[src/rtl/load_store_unit_pkg.sv]
// Shared encodings and default widths for the CPU memory-access stage,
// reused by the CPU core and the data memory.
package load_store_unit_pkg;

    localparam int LSU_ADDR_W = 12;
    localparam int LSU_DATA_W = 20;

    localparam logic [LSU_ADDR_W-1:0] LSU_STACK_TOP   = 12'hFFF;
    localparam logic [LSU_ADDR_W-1:0] LSU_STACK_LIMIT = 12'hF00;

    typedef enum logic [1:0] {
        OP_LD   = 2'd0,
        OP_ST   = 2'd1,
        OP_PUSH = 2'd2,
        OP_POP  = 2'd3
    } op_t;

    typedef enum logic [1:0] {
        S_IDLE   = 2'd0,
        S_ACCESS = 2'd1,
        S_RESP   = 2'd2
    } state_t;

endpackage

[src/rtl/load_store_unit_stack_pointer.sv]
// Stack pointer register: points at the next free slot, grows downwards,
// and reports full/empty against the configured stack window.
module stack_pointer #(
    parameter int                ADDR_W      = 12,
    parameter logic [ADDR_W-1:0] STACK_TOP   = 12'hFFF,
    parameter logic [ADDR_W-1:0] STACK_LIMIT = 12'hF00
) (
    input  logic              clk_i,
    input  logic              rst_i,
    input  logic              dec_i,
    input  logic              inc_i,
    output logic [ADDR_W-1:0] sp_o,
    output logic              full_o,
    output logic              empty_o
);

    logic [ADDR_W-1:0] sp_q;
    logic [ADDR_W-1:0] sp_d;

    always_comb begin
        sp_d = sp_q;
        if (dec_i) begin
            sp_d = sp_q - ADDR_W'(1);
        end else if (inc_i) begin
            sp_d = sp_q + ADDR_W'(1);
        end
    end

    always_ff @(posedge clk_i) begin
        if (rst_i) begin
            sp_q <= STACK_TOP;
        end else begin
            sp_q <= sp_d;
        end
    end

    // Full means the slot below STACK_LIMIT would be written next.
    assign full_o  = (sp_q == STACK_LIMIT - ADDR_W'(1));
    assign empty_o = (sp_q == STACK_TOP);
    assign sp_o    = sp_q;

endmodule

[src/rtl/load_store_unit.sv]
// Memory-access stage: accepts one LD/ST/PUSH/POP at a time, drives the data
// memory for exactly one cycle, and returns a registered response.
module load_store_unit
    import load_store_unit_pkg::*;
#(
    parameter int                ADDR_W      = LSU_ADDR_W,
    parameter int                DATA_W      = LSU_DATA_W,
    parameter logic [ADDR_W-1:0] STACK_TOP   = LSU_STACK_TOP,
    parameter logic [ADDR_W-1:0] STACK_LIMIT = LSU_STACK_LIMIT
) (
    input  logic              clock,
    input  logic              reset,
    input  logic              req_valid,
    output logic              req_ready,
    input  logic [1:0]        req_op,
    input  logic [ADDR_W-1:0] req_addr,
    input  logic [DATA_W-1:0] req_wdata,
    output logic              rsp_valid,
    input  logic              rsp_ready,
    output logic [DATA_W-1:0] rsp_rdata,
    output logic              rsp_error,
    output logic [ADDR_W-1:0] sp,
    output logic [ADDR_W-1:0] mem_address,
    output logic [DATA_W-1:0] mem_wdata,
    output logic              mem_load_en,
    output logic              mem_write_en,
    input  logic [DATA_W-1:0] mem_rdata,
    output state_t            dbg_state_o
);

    // Handshakes: a request transfers on a rising edge with req_valid && req_ready,
    // a response on a rising edge with rsp_valid && rsp_ready; valid never waits
    // on ready, and req_* are only sampled while the unit is IDLE.

    state_t            state_q, state_d;
    op_t               op_q, op_d;
    logic [ADDR_W-1:0] addr_q, addr_d;
    logic [DATA_W-1:0] wdata_q, wdata_d;
    logic [DATA_W-1:0] rdata_q, rdata_d;
    logic              error_q, error_d;
    logic              sp_dec, sp_inc, sp_full, sp_empty;

    stack_pointer #(
        .ADDR_W      (ADDR_W),
        .STACK_TOP   (STACK_TOP),
        .STACK_LIMIT (STACK_LIMIT)
    ) u_stack_pointer (
        .clk_i   (clock),
        .rst_i   (reset),
        .dec_i   (sp_dec),
        .inc_i   (sp_inc),
        .sp_o    (sp),
        .full_o  (sp_full),
        .empty_o (sp_empty)
    );

    always_comb begin
        state_d      = state_q;
        op_d         = op_q;
        addr_d       = addr_q;
        wdata_d      = wdata_q;
        rdata_d      = rdata_q;
        error_d      = error_q;
        sp_dec       = 1'b0;
        sp_inc       = 1'b0;
        mem_address  = '0;
        mem_wdata    = '0;
        mem_load_en  = 1'b0;
        mem_write_en = 1'b0;
        case (state_q)
            S_IDLE: begin
                if (req_valid) begin
                    op_d    = op_t'(req_op);
                    addr_d  = req_addr;
                    wdata_d = req_wdata;
                    rdata_d = '0;
                    // Stack faults are answered without touching memory.
                    if ((op_t'(req_op) == OP_PUSH && sp_full) ||
                        (op_t'(req_op) == OP_POP && sp_empty)) begin
                        error_d = 1'b1;
                        state_d = S_RESP;
                    end else begin
                        error_d = 1'b0;
                        state_d = S_ACCESS;
                    end
                end
            end
            S_ACCESS: begin
                case (op_q)
                    OP_LD: begin
                        mem_address = addr_q;
                        mem_load_en = 1'b1;
                        rdata_d     = mem_rdata;
                    end
                    OP_ST: begin
                        mem_address  = addr_q;
                        mem_wdata    = wdata_q;
                        mem_write_en = 1'b1;
                    end
                    OP_PUSH: begin
                        mem_address  = sp;
                        mem_wdata    = wdata_q;
                        mem_write_en = 1'b1;
                        sp_dec       = 1'b1;
                    end
                    OP_POP: begin
                        mem_address = sp + ADDR_W'(1);
                        mem_load_en = 1'b1;
                        rdata_d     = mem_rdata;
                        sp_inc      = 1'b1;
                    end
                    default: ;
                endcase
                state_d = S_RESP;
            end
            S_RESP: begin
                if (rsp_ready) begin
                    state_d = S_IDLE;
                end
            end
            default: state_d = S_IDLE;
        endcase
    end

    always_ff @(posedge clock) begin
        if (reset) begin
            state_q <= S_IDLE;
            op_q    <= OP_LD;
            addr_q  <= '0;
            wdata_q <= '0;
            rdata_q <= '0;
            error_q <= 1'b0;
        end else begin
            state_q <= state_d;
            op_q    <= op_d;
            addr_q  <= addr_d;
            wdata_q <= wdata_d;
            rdata_q <= rdata_d;
            error_q <= error_d;
        end
    end

    assign req_ready   = (state_q == S_IDLE) && !reset;
    assign rsp_valid   = (state_q == S_RESP);
    assign rsp_rdata   = rdata_q;
    assign rsp_error   = error_q;
    assign dbg_state_o = state_q;

endmodule

[config.mk]
export PLATFORM = ihp-sg13g2
export DESIGN_NAME = load_store_unit
export DESIGN_NICKNAME = d
export VERILOG_FILES = /design/src/rtl/load_store_unit_pkg.sv /design/src/rtl/load_store_unit_stack_pointer.sv /design/src/rtl/load_store_unit.sv
export SDC_FILE = /design/constraint.sdc
export NUM_CORES = 1
export LEC_CHECK = 0
export BUFFER_PORTS_ARGS = -buffer_cell sg13g2_buf_1
export CORE_MARGIN = 30
export CORE_UTILIZATION = 53
export CTS_BUF_LIST = sg13g2_buf_4
export DETAILED_ROUTE_END_ITERATION = 12
export MAX_ROUTING_LAYER = Metal4
export PLACE_DENSITY_LB_ADDON = 0.15
export SLEW_MARGIN = 25
export SYNTH_ARGS = -nofsm -noshare
export SYNTH_HDL_FRONTEND = slang
export SYNTH_SLANG_ARGS = --single-unit
export TNS_END_PERCENT = 5
[constraint.sdc]
create_clock -name clock -period 1.3 [get_ports clock]
set_input_delay 0.13 -clock clock [delete_from_list [all_inputs] [get_ports clock]]
set_output_delay 0.13 -clock clock [all_outputs]
set_load 0.05 [all_outputs]
[ihp-sg13g2_excerpts/config.mk]
# Some lines of ihp-sg13g2/config.mk
# A value set with ?= is a default, which the design's own settings replace.
export DONT_USE_CELLS += \
sg13g2_lgcp_1 \
sg13g2_sighold \
sg13g2_slgcp_1 \
sg13g2_dfrbp_2
export CORE_MARGIN ?= 17.5
export PLACE_DENSITY ?= 0.65
export MIN_ROUTING_LAYER    ?= Metal2
export MAX_ROUTING_LAYER    ?= Metal5
[ihp-sg13g2_excerpts/tech.lef]
# Some lines of ihp-sg13g2/lef/sg13g2_tech.lef
LAYER Metal1
  TYPE ROUTING ;
  DIRECTION HORIZONTAL ;
  PITCH 0.42 ;
  WIDTH 0.16 ;
END Metal1
LAYER Metal2
  TYPE ROUTING ;
  DIRECTION VERTICAL ;
  PITCH 0.48 ;
  WIDTH 0.20 ;
END Metal2
LAYER Metal3
  TYPE ROUTING ;
  DIRECTION HORIZONTAL ;
  PITCH 0.42 ;
  WIDTH 0.20 ;
END Metal3
LAYER Metal4
  TYPE ROUTING ;
  DIRECTION VERTICAL ;
  PITCH 0.48 ;
  WIDTH 0.20 ;
END Metal4
LAYER Metal5
  TYPE ROUTING ;
  DIRECTION HORIZONTAL ;
  PITCH 0.42 ;
  WIDTH 0.20 ;
END Metal5
# Some lines of ihp-sg13g2/lef/sg13g2_stdcell.lef
SITE CoreSite
  CLASS CORE ;
  SIZE 0.48 BY 3.78 ;
END CoreSite
[ihp-sg13g2_excerpts/setRC.tcl]
# Some lines of ihp-sg13g2/setRC.tcl
# kohm/um and pF/um, for estimates until the routed wires are extracted.
set_layer_rc -layer Metal2 -resistance 2.53519E-03 -capacitance 1.69121E-04
set_layer_rc -layer Metal3 -resistance 1.54329E-03 -capacitance 1.82832E-04
set_layer_rc -layer Metal4 -resistance 6.31424E-04 -capacitance 1.66454E-04
set_layer_rc -layer Metal5 -resistance 6.84051E-04 -capacitance 8.57431E-05
set_wire_rc -signal -resistance 2.07259E-03 -capacitance 1.73072E-04
set_wire_rc -clock -resistance 2.48603E-03 -capacitance 1.44812E-04
[ihp-sg13g2_excerpts/cells.lib]
/* Excerpt of the cell library that the flow read, with its values unchanged. Cells: for some kinds
   of gate, the type with the most total area after synthesis (run 1). Some cells of the worst setup
   path after synthesis (run 1) are included. Some of that path's arcs have their delay table, with
   only the index points near the path's slews and loads. Where several tables fit an arc's edges,
   the slowest sets its delay; tables that set no delay on this path are left out. Further tables
   are examples, with their first few index points only. Everything else is left out. */
/* ihp-sg13g2/lib/sg13g2_stdcell_typ_1p20V_25C.lib */
library (sg13g2_stdcell_typ_1p20V_25C) {
  delay_model : table_lookup;
  capacitive_load_unit (1,pf);
  leakage_power_unit : "1pW";
  time_unit : "1ns";
  voltage_unit : "1V";
  nom_temperature : 25;
  nom_voltage : 1.2;
  operating_conditions (sg13g2_stdcell_typ_1p20V_25C) {
    process : 1;
    temperature : 25;
    voltage : 1.2;
  }
  lu_table_template (TIMING_DELAY_7x7ds1) {
    variable_1 : input_net_transition;
    variable_2 : total_output_net_capacitance;
  }
  power_lut_template (passive_POWER_7x1ds1) {
    variable_1 : input_transition_time;
  }
  cell (sg13g2_a21oi_1) {
    area : 9.072;
    cell_leakage_power : 114.477;
    pin (Y) {
      direction : "output";
      function : "!((A1*A2)+B1)";
      timing () {
        related_pin : "A2";
        timing_sense : negative_unate;
        timing_type : combinational;
        cell_rise (TIMING_DELAY_7x7ds1) {
          index_1 ("0.0186, 0.0966");
          index_2 ("0.0234, 0.039, 0.0648, 0.108");
          values ( \
            "0.186451, 0.276798, 0.42621, 0.675843", \
            "0.219637, 0.310125, 0.459486, 0.709508" \
          );
        }
      }
    }
    pin (A1) {
      direction : "input";
      capacitance : 0.00301392;
      rise_capacitance : 0.00298592;
      fall_capacitance : 0.00304192;
    }
    pin (A2) {
      direction : "input";
      capacitance : 0.00304949;
      rise_capacitance : 0.00309582;
      fall_capacitance : 0.00300316;
    }
    pin (B1) {
      direction : "input";
      capacitance : 0.00287829;
      rise_capacitance : 0.0029488;
      fall_capacitance : 0.00280779;
    }
  }
  cell (sg13g2_and2_1) {
    area : 9.072;
    cell_leakage_power : 137.61;
    pin (X) {
      direction : "output";
      function : "(A*B)";
    }
    pin (A) {
      direction : "input";
      capacitance : 0.00254256;
      rise_capacitance : 0.00254437;
      fall_capacitance : 0.00254074;
    }
    pin (B) {
      direction : "input";
      capacitance : 0.00253612;
      rise_capacitance : 0.0025895;
      fall_capacitance : 0.00248274;
    }
  }
  cell (sg13g2_buf_1) {
    area : 7.2576;
    cell_leakage_power : 110.317;
    pin (X) {
      direction : "output";
      function : "A";
    }
    pin (A) {
      direction : "input";
      capacitance : 0.00226339;
      rise_capacitance : 0.00229273;
      fall_capacitance : 0.00223405;
    }
  }
  cell (sg13g2_buf_8) {
    area : 23.5872;
    pin (X) {
      direction : "output";
      function : "A";
      timing () {
        related_pin : "A";
        timing_sense : positive_unate;
        timing_type : combinational;
        cell_rise (TIMING_DELAY_7x7ds1) {
          index_1 ("0.174, 0.3294");
          index_2 ("0.001, 0.1872");
          values ( \
            "0.118276, 0.194256", \
            "0.153844, 0.234287" \
          );
        }
      }
    }
    pin (A) {
      direction : "input";
      capacitance : 0.00856578;
      rise_capacitance : 0.00870885;
      fall_capacitance : 0.00842272;
    }
  }
  cell (sg13g2_dfrbpq_1) {
    area : 48.9888;
    cell_leakage_power : 510.516;
    pin (Q) {
      direction : "output";
      function : "IQ";
      timing () {
        related_pin : "CLK";
        timing_sense : non_unate;
        timing_type : rising_edge;
        cell_rise (TIMING_DELAY_7x7ds1) {
          index_1 ("0.0186, 0.0966, 0.174");
          index_2 ("0.039, 0.0648");
          values ( \
            "0.264872, 0.336742", \
            "0.303134, 0.374646", \
            "0.328671, 0.400172" \
          );
        }
      }
    }
    pin (CLK) {
      direction : "input";
      capacitance : 0.00276968;
      rise_capacitance : 0.00296935;
      fall_capacitance : 0.00253673;
      internal_power () {
        rise_power (passive_POWER_7x1ds1) {
          index_1 ("0.0186, 0.0966, 0.174");
          values ( \
            "0.0110468, 0.0106605, 0.0106869" \
          );
        }
      }
    }
    pin (D) {
      direction : "input";
      capacitance : 0.00141962;
      rise_capacitance : 0.00140953;
      fall_capacitance : 0.00142972;
    }
    pin (RESET_B) {
      direction : "input";
      capacitance : 0.00508666;
      rise_capacitance : 0.00509659;
      fall_capacitance : 0.00507838;
    }
    ff (IQ,IQN) {
      clear : "RESET_B'";
      clocked_on : "CLK";
      next_state : "D";
    }
  }
  cell (sg13g2_nand2_1) {
    area : 7.2576;
    cell_leakage_power : 81.2456;
    pin (Y) {
      direction : "output";
      function : "!(A*B)";
    }
    pin (A) {
      direction : "input";
      capacitance : 0.00288593;
      rise_capacitance : 0.00292764;
      fall_capacitance : 0.00284422;
    }
    pin (B) {
      direction : "input";
      capacitance : 0.00297812;
      rise_capacitance : 0.00309603;
      fall_capacitance : 0.0028602;
    }
  }
  cell (sg13g2_nand3_1) {
    area : 9.072;
    pin (Y) {
      direction : "output";
      function : "!(A*B*C)";
      timing () {
        related_pin : "B";
        timing_sense : negative_unate;
        timing_type : combinational;
        cell_fall (TIMING_DELAY_7x7ds1) {
          index_1 ("0.0186, 0.0966");
          index_2 ("0.001, 0.0234");
          values ( \
            "0.0533148, 0.188643", \
            "0.0793009, 0.223065" \
          );
        }
      }
    }
    pin (A) {
      direction : "input";
      capacitance : 0.00287977;
      rise_capacitance : 0.00291574;
      fall_capacitance : 0.0028438;
    }
    pin (B) {
      direction : "input";
      capacitance : 0.00300949;
      rise_capacitance : 0.00311491;
      fall_capacitance : 0.00290407;
    }
    pin (C) {
      direction : "input";
      capacitance : 0.00297917;
      rise_capacitance : 0.00310025;
      fall_capacitance : 0.00285809;
    }
  }
  cell (sg13g2_nand4_1) {
    area : 10.8864;
    pin (Y) {
      direction : "output";
      function : "!(A*B*C*D)";
      timing () {
        related_pin : "D";
        timing_sense : negative_unate;
        timing_type : combinational;
        cell_fall (TIMING_DELAY_7x7ds1) {
          index_1 ("0.0186, 0.0966, 0.174");
          index_2 ("0.001, 0.0234");
          values ( \
            "0.0829563, 0.26089", \
            "0.108794, 0.289985", \
            "0.1265, 0.313436" \
          );
        }
      }
    }
    pin (A) {
      direction : "input";
      capacitance : 0.00287103;
      rise_capacitance : 0.00290247;
      fall_capacitance : 0.00283958;
    }
    pin (B) {
      direction : "input";
      capacitance : 0.00301034;
      rise_capacitance : 0.00310698;
      fall_capacitance : 0.00291369;
    }
    pin (C) {
      direction : "input";
      capacitance : 0.00302907;
      rise_capacitance : 0.00313842;
      fall_capacitance : 0.00291972;
    }
    pin (D) {
      direction : "input";
      capacitance : 0.00299934;
      rise_capacitance : 0.00312127;
      fall_capacitance : 0.00287742;
    }
  }
  cell (sg13g2_nor3_2) {
    area : 16.3296;
    pin (Y) {
      direction : "output";
      function : "!(A+B+C)";
      timing () {
        related_pin : "A";
        timing_sense : negative_unate;
        timing_type : combinational;
        cell_rise (TIMING_DELAY_7x7ds1) {
          index_1 ("0.174, 0.3294");
          index_2 ("0.001, 0.0468, 0.078");
          values ( \
            "0.109775, 0.323608, 0.461461", \
            "0.128533, 0.362803, 0.502901" \
          );
        }
      }
    }
    pin (A) {
      direction : "input";
      capacitance : 0.00575969;
      rise_capacitance : 0.00569391;
      fall_capacitance : 0.00582547;
    }
    pin (B) {
      direction : "input";
      capacitance : 0.0057518;
      rise_capacitance : 0.00575015;
      fall_capacitance : 0.00575344;
    }
    pin (C) {
      direction : "input";
      capacitance : 0.00557185;
      rise_capacitance : 0.00574315;
      fall_capacitance : 0.00540054;
    }
  }
  cell (sg13g2_xor2_1) {
    area : 14.5152;
    pin (X) {
      direction : "output";
      function : "(A^B)";
      timing () {
        related_pin : "B";
        timing_sense : positive_unate;
        timing_type : combinational;
        when : "!A";
        cell_fall (TIMING_DELAY_7x7ds1) {
          index_1 ("0.0186, 0.0966, 0.174, 0.3294");
          index_2 ("0.001, 0.0234");
          values ( \
            "0.0809645, 0.141876", \
            "0.112178, 0.174534", \
            "0.133433, 0.197358", \
            "0.163567, 0.230612" \
          );
        }
      }
    }
    pin (A) {
      direction : "input";
      capacitance : 0.00574527;
      rise_capacitance : 0.00581365;
      fall_capacitance : 0.00567688;
    }
    pin (B) {
      direction : "input";
      capacitance : 0.00513561;
      rise_capacitance : 0.00521677;
      fall_capacitance : 0.00505445;
    }
  }
}
* Yosys cells after proc, flatten, opt, wreduce, memory -nomap -nowiden *
Index checks and enable logic that the tools add are counted.

word-level totals
  flip-flop bits (word level) = 69
  input bits = 58
  word-level logic and storage cells = 58

operators by class
  $add $sub $neg = 2
  eq/ne operators = 12
  mux-type cells = 22
  reductions and logical operators = 15

operator list
  cell                                                                    count
  20-bit 2-to-1 mux                                                       4
  20-bit case mux with 2 select lines                                     1
  12-bit 2-to-1 mux                                                       3
  12-bit case mux with 3 select lines                                     1
  12-bit equality test (second input constant)                            2
  12-bit by 1-bit adder with 12-bit output (second input constant)        1
  12-bit by 1-bit subtractor with 12-bit output (second input constant)   1
  2-bit equality test (second input constant)                             5
  1-bit 2-to-1 mux                                                        9
  2-bit 2-to-1 mux                                                        3
  2-bit case mux with 3 select lines                                      1
  2-bit OR reduction                                                      3
  2-bit by 1-bit equality test with 1-bit output (second input constant)  2
  2-bit logical NOT                                                       2
  2-bit != test (second input constant)                                   2
  2-bit AND reduction                                                     2
  2-bit nonzero test                                                      2
  1-bit logical AND                                                       3
  3-bit AND reduction                                                     1
  2-bit by 1-bit != test with 1-bit output (second input constant)        1
  1-bit logical NOT                                                       1
  1-bit logical OR                                                        1

* Logic depth before layout (Yosys ltp) *
Gate-level depths: netlist (run 1).

  word-level depth = 6
  mapped depth = 7

* By module *
From an unflattened synthesis (run 1), not the netlist that was laid out.

second synthesis, totals
  cells, all modules = 437
  area, all modules = 6887.2 µm²

by module, submodules not included
  module           times used  cells each  area each (µm²)
  load_store_unit  1           352         5504.9
  stack_pointer    1           85          1382.4

* Worst setup path before layout (run 1) *
No wires, ideal clock.

  path type = register -> output
  start = reg u_stack_pointer.sp_q[0], in the netlist u_stack_pointer.sp_o[0]
  end = out mem_address[11]
  arrival = 1.494 ns
  setup slack = -0.324 ns
  stages on the path, launching flop included = 7
  cells stage by stage = dfrbpq_1 > buf_8 > nand3_1 > nor3_2 > nand4_1 > xor2_1 > a21oi_1

between the ends
  longest elaborated chain between the ends = 3

ends and longest elaborated chain
  element                                   RTL line                             source
  start, declared                           load_store_unit_stack_pointer.sv:17  logic [ADDR_W-1:0] sp_q;
  start signal, assigned                    load_store_unit_stack_pointer.sv:33  sp_q <= sp_d;
  12-bit by 1-bit adder with 12-bit output  load_store_unit.sv:107               mem_address = sp + ADDR_W'(1);
  12-bit case mux with 3 select lines       load_store_unit.sv:89                case (op_q)
  12-bit 2-to-1 mux                         load_store_unit.sv:70                case (state_q)
  end, declared                             load_store_unit.sv:23                output logic [ADDR_W-1:0] mem_address,

Every way passes these cells.

* Worst setup path after layout (run 1) *
  start = reg u_stack_pointer.sp_q[1], in the netlist u_stack_pointer.sp_o[1]
  end = reg u_stack_pointer.sp_q[3], in the netlist u_stack_pointer.sp_o[3]

between the ends
  longest elaborated chain between the ends = 3
  elaborated cells on any way between the ends = 4
  classes of those cells = add/sub: 2; mux: 2

ends and longest elaborated chain
  element                                   RTL line                             source
  12-bit by 1-bit adder with 12-bit output  load_store_unit_stack_pointer.sv:25  sp_d = sp_q + ADDR_W'(1);
  12-bit 2-to-1 mux                         load_store_unit_stack_pointer.sv:24  end else if (inc_i) begin
  12-bit 2-to-1 mux *                       load_store_unit_stack_pointer.sv:22  if (dec_i) begin

Every way passes the cells marked *; elsewhere a longest branch is shown, timed or not. The select of a mux whose other input is x is not followed.
A chain may end at the register's enable or synchronous reset.

* Cells and area after synthesis (run 1), for the excerpt's cell types *
cells by type
  cell                           count  total area (µm²)
  dfrbpq_1                       69     3380.2
  nand2_1                        108    783.8
  a21oi_1                        72     653.2
  nand3_1                        27     244.9
  and2_1                         24     217.7
  buf_1                          26     188.7
  xor2_1                         9      130.6
  buf_8                          5      117.9
  nand4_1                        5      54.4
  nor3_2                         1      16.3
  types not in the excerpt (21)  93     947.1
  all cells                      439    6735.0

* Worst setup path after synthesis (run 1), arc by arc *
No wires, ideal clock.

start of the path
  path type = register -> output
  clock arrival at the launching flip-flop = 0.0000 ns

arcs
  cell      pins      edges         input transition (ns)  load (pF)  cell delay (ns)
  dfrbpq_1  CLK -> Q  rise -> rise  0.0000                 0.0644     0.3266
  buf_8     A -> X    rise -> rise  0.2675                 0.0341     0.1536
  nand3_1   B -> Y    rise -> fall  0.0414                 0.0202     0.1788
  nor3_2    A -> Y    fall -> rise  0.1886                 0.0117     0.1619
  nand4_1   D -> Y    rise -> fall  0.1294                 0.0081     0.1745
  xor2_1    B -> X    fall -> fall  0.1655                 0.0030     0.1368
  a21oi_1   A2 -> Y   fall -> rise  0.0688                 0.0500     0.3619

at the end point
  arrival = 1.4942 ns
  data required time = 1.1700 ns
  setup slack = -0.3242 ns

==> results of run 1 <==
-- flip-flops by register name, summed over array words and instances (netlist names) --
register,count
addr_q,12
dbg_state_o,2
op_q,2
rsp_error,1
rsp_rdata,20
u_stack_pointer.sp_o,12
wdata_q,20
-- where the power goes --
group	switching (mW)	total, mW	internal (mW)
registers	0.0328	2.96	2.93
logic	0.359	0.608	0.248
clock network	0.542	1.05	0.511
total	0.934	4.62	3.69
-- cell families after synthesis --
logic type	count (synthesis)	share of synthesized area [%]
simple gates	214	26.7
compound gates	90	12.2
flops	69	50.2
buf+inv	42	5.74
xor+xnor	21	4.53
mux	2	0.539
other cells	1	0.108
-- worst paths after layout --
path / to / slack (ps) / depth (start not counted)
worst max-delay path: u_stack_pointer.sp_o[3]$_SDFFE_PP1P_ / -190 / 14
worst min-delay path: wdata_q[5]$_SDFFE_PP0P_ / 10 / 3
worst max register to register: u_stack_pointer.sp_o[3]$_SDFFE_PP1P_ / -190 / 14
worst min register to register: rsp_rdata[13]$_SDFFE_PP0P_ / 290 / 2
-- cell usage in the layout (no fill, tap or decap), drive strengths merged --
cell type and instances:
nor2 15, xnor2 12, o21ai 16, dlygate4sd3 19, nor4 4, nor2b 5, buf 226, or2 6
nand2b 6, nand4 5, and4 1, or3 3, a221oi 1, xor2 9, or4 2, dfrbpq 69
nor3 7, a21oi 72, inv 22, mux2 2, tiehi 69, nand2 108, and3 1, nand3 27
and2 24, a22oi 1
-- final cells by class --
class                           instances  area (µm²)
Sequential cell                        69        3390
Clock inverter                         15        81.6
Multi-Input combinational cell        327        3040
Inverter                                7        38.1
Fill cell                             514        2430
Tie cell                               69         501
Clock buffer                           17         247
Timing Repair Buffer                  228        2580
-- worst reg2reg max path: stages (launching register included) --
cell,delay (ps)
dfrbpq_2,190
buf_4,120
buf_8,90
nand4_1,160
buf_1,110
buf_1,70
buf_1,70
buf_1,70
buf_1,60
buf_1,60
buf_1,60
buf_1,60
a21oi_1,90
xnor2_1,110
nand2_1,70
-- stage by stage --
step	instance area (µm²)	hold slack (ps)	TNS, ps	util [%]
6_report	9880	13.8	-2480	80.2
5_1_grt	9880	0.00494	-5530	80.2
4_1_cts	9660	0.0974	-2610	78.5
3_5_place_dp	8950	283	0	72.7
3_3_place_gp	8950	279	0	72.7
2_1_floorplan	7260	236	-1240	-
-- layer usage --
| layer | share of wire [%] | vias up | track usage [%] | routed length [µm] |
|---|---|---|---|---|
| Metal1 | - | 2017 | - | - |
| Metal2 | 55 | 1755 | 23.1 | 10200 |
| Metal3 | 40 | 171 | 11.5 | 7330 |
| Metal4 | 5.1 | 0 | 0.107 | 935 |
| Metal5 | 0 | - | - | 0 |
-- what timing repair did --
action | 4_1_cts | 5_1_grt
hold buffers | 10 | 9
pin swaps | 20 | 8
resized for setup | 25 | 14
hold endpoints to repair | 10 | 9
setup endpoints to repair | 33 | 53
setup buffers | 15 | 2
==> flow_summary.ini, run 1 <==
[run_status]
status = complete, but fails checks
failed_checks = fanout limit, setup timing

[synthesis]
synth_cell_types = 31
ys_seq_area_share_pct = 50.2
synthFlopType = dfrbpq_1
ys_top_cells_by_area = dfrbpq_1, nand2_1, a21oi_1
yosys.area.top_type_share_pct = 50.2
synthTopCellsByCount = nand2_1, a21oi_1, dfrbpq_1, nand3_1, buf_1
ys_warn_count = 1
post_synth.cell_area_avg_um2 = 15.3
netlist_instances = 439
synth_seq_cells = 69
yosysMostFrequentCell = nand2_1
syn-cell-area_um2 = 6740
yosys.area.top_type = dfrbpq_1

[layout]
nets = 777
final_cells = 732
area.growth.synth_to_final_pct = 46.7
final_layout_size_suffix_gt1_share_pct = 15.3
diodes = 0

[grt]
grt_overflow = 0
grt_pass1_vias = 3826
antenna_found_initial = 0
grt_max_degree = 17
grt_usage_pct = 11.5
grt_pass1_wl_mm = 27.3

[timing]
maxSlewViolCount = 0
post-route-period-util_pct = 114
grt_setup_unrepaired = yes
max_freq_mhz = 672
setup_ws_ps = -188
drv_fanout = 1
relSlewSlack_pct = 90.1
worst_pin_slew_ps = 248
setup_viol = 29
fin_crit_ps = 1490
fin_worst_skew_ps = 6.81
hold_violations = 0

[critical_path]
r2r-start = u_stack_pointer.sp_o[1]$_SDFFE_PP1P_
critPathCaptureType = register
crit_path_cell_trace = buf_4 -> buf_8 -> nand4_1 -> buf_1 -> buf_1 -> buf_1 -> buf_1 -> buf_1 -> buf_1 -> buf_1 -> buf_1 -> a21oi_1 -> xnor2_1 -> nand2_1
cpMostUsedCell = buf_1
critPathMaxStageDelay_ps = 190
required_ps = 1470
cp_top_family = buffers and inverters
critical_path_buf_inv_count = 10
crit_start = u_stack_pointer.sp_o[1]$_SDFFE_PP1P_
cp_max_fo = 8
critPathLaunchType = register
critPathSlowestCell = dfrbpq_2
worstSetupPathType = reg -> reg
crit_arrival_ps = 1650

[placed_design]
place_inst = 664
place_hpwl_mm = 14.4
port_buffers = 128
place.gp.congestion = 0.698
pre_cts_ws_ps = 76.6

[floorplanning]
coreArea_um2 = 12300
dieArea_um2 = 29800
rows = 29
tapCellCount = 0
fp.dieH_um = 173
die_w_um = 173
ios = 129
start_util_pct = 54.7

[power_and_ir_drop]
total_power_mw = 4.62
peakVddDrop_v = 0.00677
p_leak_nw = 230
power_density_nw_per_um2 = 468

[cts]
cts_root_buf = buf_4
clk_pin_slew_ps = 50
cts_buffer_depth = 2
cts_tree = built
cts.htree.levels = 4
clk_latency_ps = 280
cts_sinks = 69
cts_made_buffers = 17

[routing]
drc = 0
drt_wl_total_mm = 18.5
wl_per_cell_um = 25.2
drt-pass1-iter-count = 4
num_vias = 3943
ant_nets = 0
viasPerCell = 5.39
drt_iter0_markers = 299

[flow_run]
cap_violations = 0

[worst_hold_path]
hp-start = req_wdata[5]
hold_path.class = in -> reg
No activity file was read; power rests on OpenSTA's default activity.
==> run 2: changes to the inputs <==
Settings changed: ABC_AREA set to 0, SETUP_SLACK_MARGIN set to 0.5.
==> run 2 against run 1 <==
The flow still finishes with violations (fanout limit, setup timing); final cell count grew 3.3%; combinational power grew 39%; count of clock-buffer cells in the layout is the same; sequential power is essentially flat; routed wire length grew 26%; critical endpoint is now rsp_error$_SDFFE_PP0P_.
==> flow_summary.ini, run 2 (synthesis results as in run 1) <==
[cts]
clk_latency_ps = 290
cts_made_buffers = 17
clk_pin_slew_ps = 50
cts_tree = built
cts_buffer_depth = 2
cts_sinks = 69
cts.htree.levels = 4
cts_root_buf = buf_4

[floorplanning]
dieArea_um2 = 29800
start_util_pct = 54.7
ios = 129
tapCellCount = 0
fp.dieH_um = 173
coreArea_um2 = 12300
rows = 29
die_w_um = 173

[routing]
num_vias = 4517
viasPerCell = 5.97
ant_nets = 0
route.metal3.wl_mm = 8.92
wl_metal2_mm = 12.2
drt-pass1-iter-count = 4
dr_wl_metal4_mm = 2.11
drc = 0
drt_wl_total_mm = 23.2
wl_per_cell_um = 30.7
drt_iter0_markers = 482

[layout]
nets = 801
final_layout_size_suffix_gt1_share_pct = 32.5
final_cells = 756
final_common_cell = buf_1
diodes = 0
area.growth.synth_to_final_pct = 66.1
fill_cells = 300
final_cell_mix = buf_1, tiehi, nand2_1, buf_8, dfrbpq_1

[timing]
maxSlewViolCount = 0
setup_ws_ps = -221
hold_violations = 0
worst_pin_slew_ps = 253
post-route-period-util_pct = 117
fin_crit_ps = 1520
fin_worst_skew_ps = 12.0
grt_setup_unrepaired = yes
drv_fanout = 1
max_freq_mhz = 657
setup_viol = 34
relSlewSlack_pct = 89.9

[grt]
grt_pass1_vias = 3744
grt_overflow = 0
grt_usage_pct = 11.3
grt_pass1_wl_mm = 26.6
grt_max_degree = 17
antenna_found_initial = 0

[critical_path]
crit_arrival_ps = 1660
critPathCaptureType = register
worstSetupPathType = reg -> reg
cp_max_fo = 3
required_ps = 1440
critPathLaunchType = register

[power_and_ir_drop]
peakVddDrop_v = 0.00479
power_density_nw_per_um2 = 438
clockPowerShare_pct = 22.1
pwr-share-seq_pct = 60.7
p_comb_share_pct = 17.2
swShare_pct = 21.8
power_switching_mw = 1.07
power.internal_mw = 3.83
p_leak_nw = 206

[placed_design]
port_buffers = 128
pre_cts_ws_ps = 69.8
place.gp.congestion = 0.685
place_hpwl_mm = 14.1
place_inst = 660

[run_status]
status = complete, but fails checks
failed_checks = fanout limit, setup timing

[flow_run]
cap_violations = 0

[worst_hold_path]
hold_path.class = in -> reg
## run 2: worst paths after layout
path,slack (ps),endpoint,startpoint,cells past startpoint
worst max-delay path,-220,rsp_error$_SDFFE_PP0P_,u_stack_pointer.sp_o[6]$_SDFFE_PP1P_,13
worst min-delay path,20,wdata_q[13]$_SDFFE_PP0P_,req_wdata[13],3
worst max register to register,-220,rsp_error$_SDFFE_PP0P_,u_stack_pointer.sp_o[6]$_SDFFE_PP1P_,13
worst min register to register,300,rsp_rdata[9]$_SDFFE_PP0P_,rsp_rdata[9]$_SDFFE_PP0P_,2
## run 2: layout make-up
| class | count | area (µm²) | share of cell area (%) |
|---|---|---|---|
| inverter | 7 | 38.1 | 0.341 |
| tie | 69 | 501 | 4.48 |
| sequential | 69 | 3410 | 30.5 |
| multi-input combinational | 327 | 3420 | 30.5 |
| timing repair buffer | 252 | 3490 | 31.2 |
| clock buffer | 17 | 247 | 2.21 |
| clock inverter | 15 | 81.6 | 0.730 |
## run 2: routing by layer
metal	vias to the layer above	GRT usage, %	share of wire, %
Metal1	2072	-	-
Metal2	2126	21.2	53
Metal3	319	12.2	38
Metal4	0	0.230	9.1
Metal5	-	-	0
## run 2: worst max-delay path: stages (launching register included)
cell and delay, ps:
dfrbpq_2 200, nand3_1 140, buf_1 110, buf_1 70
buf_1 60, buf_1 60, buf_1 60, buf_1 70
buf_1 70, buf_1 70, or3_1 180, nor2_2 90
nand2_1 70, a21oi_1 130
## run 2: power by group through the flow
stage	clock network (mW)	logic [mW]	registers, mW
after global routing	1.18	0.890	2.97
after CTS	1.07	0.573	2.96
final	1.08	0.843	2.97
after floorplan	0	0.284	3.02
after detailed placement	0	0.489	2.99
after global placement	0	0.477	2.99
## run 2: repair_timing
item	4_1_cts	5_1_grt
hold endpoints to repair	5	25
setup buffers	29	5
hold buffers	5	25
gates resized for setup	110	155
endpoints found under the setup margin	140	139
pin swaps	49	89
## run 2: metrics by stage
step                TNS [ps]  hold WS, ps  power [mW]  cell area (µm²)  util, %
detailed placement         0          286        3.48             8810     71.6
finish                 -3110         16.2        4.90            11200     90.8
CTS                    -1760       0.0953        4.60             9850     80.0
floorplan              -90.9          236        3.30             7280        -
global route           -6270        -10.5        5.04            11200     90.8
global placement           0          279        3.47             8810     71.6
==> run 3: changes to the inputs <==
--- a/constraint.sdc
+++ b/constraint.sdc
@@ -3,2 +3,2 @@
 set_output_delay 0.13 -clock clock [all_outputs]
-set_load 0.05 [all_outputs]
+set_load 0.005 [all_outputs]
==> run 3 against run 2 <==
The run still ends with fanout limit, setup timing unresolved; total power fell by 3.8%; clock skew fell by 3.9 ps; global-route usage fell by 0.64 points; non-clock buffer count fell by 24; hold slack improved by 2.7 ps; routed wire length fell by 20%; critical endpoint is now u_stack_pointer.sp_o[11]$_SDFFE_PP1P_.
==> flow_summary.ini, run 3 (synthesis results as in run 1) <==
[run_status]
status = complete, but fails checks
failed_checks = fanout limit, setup timing

[power_and_ir_drop]
power.internal_mw = 3.79
peakVddDrop_v = 0.0105
pwr-share-seq_pct = 63.0
p_leak_nw = 216
swShare_pct = 19.5
power_switching_mw = 0.919
p_comb_share_pct = 14.7
clockPowerShare_pct = 22.3
power_density_nw_per_um2 = 461

[cts]
cts_tree = built
cts_buffer_depth = 2
cts.htree.levels = 4
clk_latency_ps = 280
clk_pin_slew_ps = 50
cts_made_buffers = 17
cts_root_buf = buf_4
cts_sinks = 69

[layout]
final_cell_mix = buf_1, tiehi, nand2_1, dfrbpq_1, buf_2
final_common_cell = buf_1
final_cells = 732
area.growth.synth_to_final_pct = 51.7
nets = 777
utilization_pct = 83.0
diodes = 0
fill_cells = 472
final_layout_size_suffix_gt1_share_pct = 30.5

[timing]
maxSlewViolCount = 0
post-route-period-util_pct = 115
fin_worst_skew_ps = 8.09
relSlewSlack_pct = 88.6
grt_setup_unrepaired = yes
drv_fanout = 1
setup_viol = 20
max_freq_mhz = 671
setup_ws_ps = -190
hold_violations = 0
fin_crit_ps = 1490
worst_pin_slew_ps = 285

[flow_run]
cap_violations = 0

[routing]
ant_nets = 0
drt_wl_total_mm = 18.6
viasPerCell = 5.33
wl_per_cell_um = 25.5
num_vias = 3901
drt_iter0_markers = 234
drt-pass1-iter-count = 4
drc = 0

[critical_path]
crit_arrival_ps = 1650
cp_max_fo = 5
critPathSlowestCell = dfrbpq_2
cpMostUsedCell = buf_1
crit_path_cell_trace = nand3_1 -> buf_2 -> nor3_2 -> nand4_1 -> buf_1 -> buf_1 -> buf_1 -> buf_1 -> buf_1 -> buf_1 -> a21oi_2 -> mux2_1
rr_worst_depth = 12
required_ps = 1460
r2r_slack_ps = -190
worstReg2RegEnd = u_stack_pointer.sp_o[11]$_SDFFE_PP1P_
critPathLaunchType = register
r2r-start = op_q[0]$_SDFFE_PP0P_
worstSetupPathType = reg -> reg
critPathMaxStageDelay_ps = 220
critPathCaptureType = register

[grt]
grt_pass1_wl_mm = 25.6
grt_pass1_vias = 3843
grt_overflow = 0
grt_max_degree = 17
grt_usage_pct = 10.7
antenna_found_initial = 0

[floorplanning]
die_w_um = 173
rows = 29
dieArea_um2 = 29800
start_util_pct = 54.7
ios = 129
fp.dieH_um = 173
coreArea_um2 = 12300
tapCellCount = 0

[placed_design]
port_buffers = 128
place_hpwl_mm = 13.5
place_inst = 660
place.gp.congestion = 0.695

[worst_hold_path]
whs_path_depth = 3
hp-start = req_addr[6]
whs_endpoint = addr_q[6]$_SDFFE_PP0P_
hold_path.class = in -> reg
-- run 3: cell types whose count changed in the layout (fill, tap and decap cells not counted), moves of 4 or more --
cell and change:
a21oi_1 +4, a21oi_2 -4, buf_1 +13, buf_2 +38, buf_4 -20, buf_8 -41
dlygate4sd3_1 -17
-- run 3: area by class of cell --
class | instances | area (µm²) | area share (%)
Multi-Input combinational cell | 327 | 3410 | 33.4
Sequential cell | 69 | 3400 | 33.3
Timing Repair Buffer | 228 | 2530 | 24.8
Tie cell | 69 | 501 | 4.90
Clock buffer | 17 | 247 | 2.42
Clock inverter | 15 | 81.6 | 0.799
Inverter | 7 | 38.1 | 0.373
-- run 3: repair_timing --
action                     CTS  global route
pin swaps                   37           111
hold endpoints to repair     2            11
setup buffers               21             6
hold buffers                 2            11
setup endpoints to repair  113           117
gates resized for setup     83           154
-- run 3: power groups by stage --
| stage | registers, mW | logic [mW] | clock network [mW] |
|---|---|---|---|
| finish | 2.96 | 0.691 | 1.05 |
| global route | 2.97 | 0.746 | 1.15 |
| CTS | 2.96 | 0.449 | 1.08 |
| detailed placement | 2.99 | 0.394 | 0 |
| global placement | 2.99 | 0.386 | 0 |
| floorplan | 2.98 | 0.244 | 0 |
-- run 3: layer usage --
metal / share of wire, % / track usage [%] / routed length, µm
Metal2: 57 / 20.2 / 10700
Metal3: 40 / 11.5 / 7460
Metal5: 0 / - / 0
Metal4: 2.6 / 0.0614 / 487
-- run 3: worst max-delay path by stage --
stage | startpoint | end | slack [ps] | depth (start not counted)
finish | op_q[0]$_SDFFE_PP0P_ | u_stack_pointer.sp_o[11]$_SDFFE_PP1P_ | -190 | 12
global route | op_q[0]$_SDFFE_PP0P_ | mem_address[10] | -240 | 8
CTS | op_q[0]$_SDFFE_PP0P_ | mem_address[11] | -100 | 7
detailed placement | u_stack_pointer.sp_o[6]$_SDFFE_PP1P_ | mem_address[11] | 90 | 6
global placement | dbg_state_o[0]$_SDFFE_PP0P_ | u_stack_pointer.sp_o[3]$_SDFFE_PP1P_ | 120 | 7
floorplan | u_stack_pointer.sp_o[1]$_SDFFE_PP1P_ | u_stack_pointer.sp_o[11]$_SDFFE_PP1P_ | 150 | 6
-- run 3: per-stage QoR --
stage	cell area, µm²	total power [mW]	TNS (ps)	setup slack, ps	hold WS [ps]
CTS	9090	4.48	-637	-104	2.11
floorplan	7240	3.23	0	155	236
finish	10200	4.71	-1400	-190	18.9
detailed placement	8320	3.39	0	93.3	286
global placement	8320	3.38	0	120	280
global route	10200	4.87	-3900	-241	0.0868
-- run 3: worst max-delay path, delay by kind of cell (launching register included) --
family	cells	cell delay (ps)
flops	1	220
simple gates	3	370
buf+inv	7	530
mux	1	160
compound gates	1	60
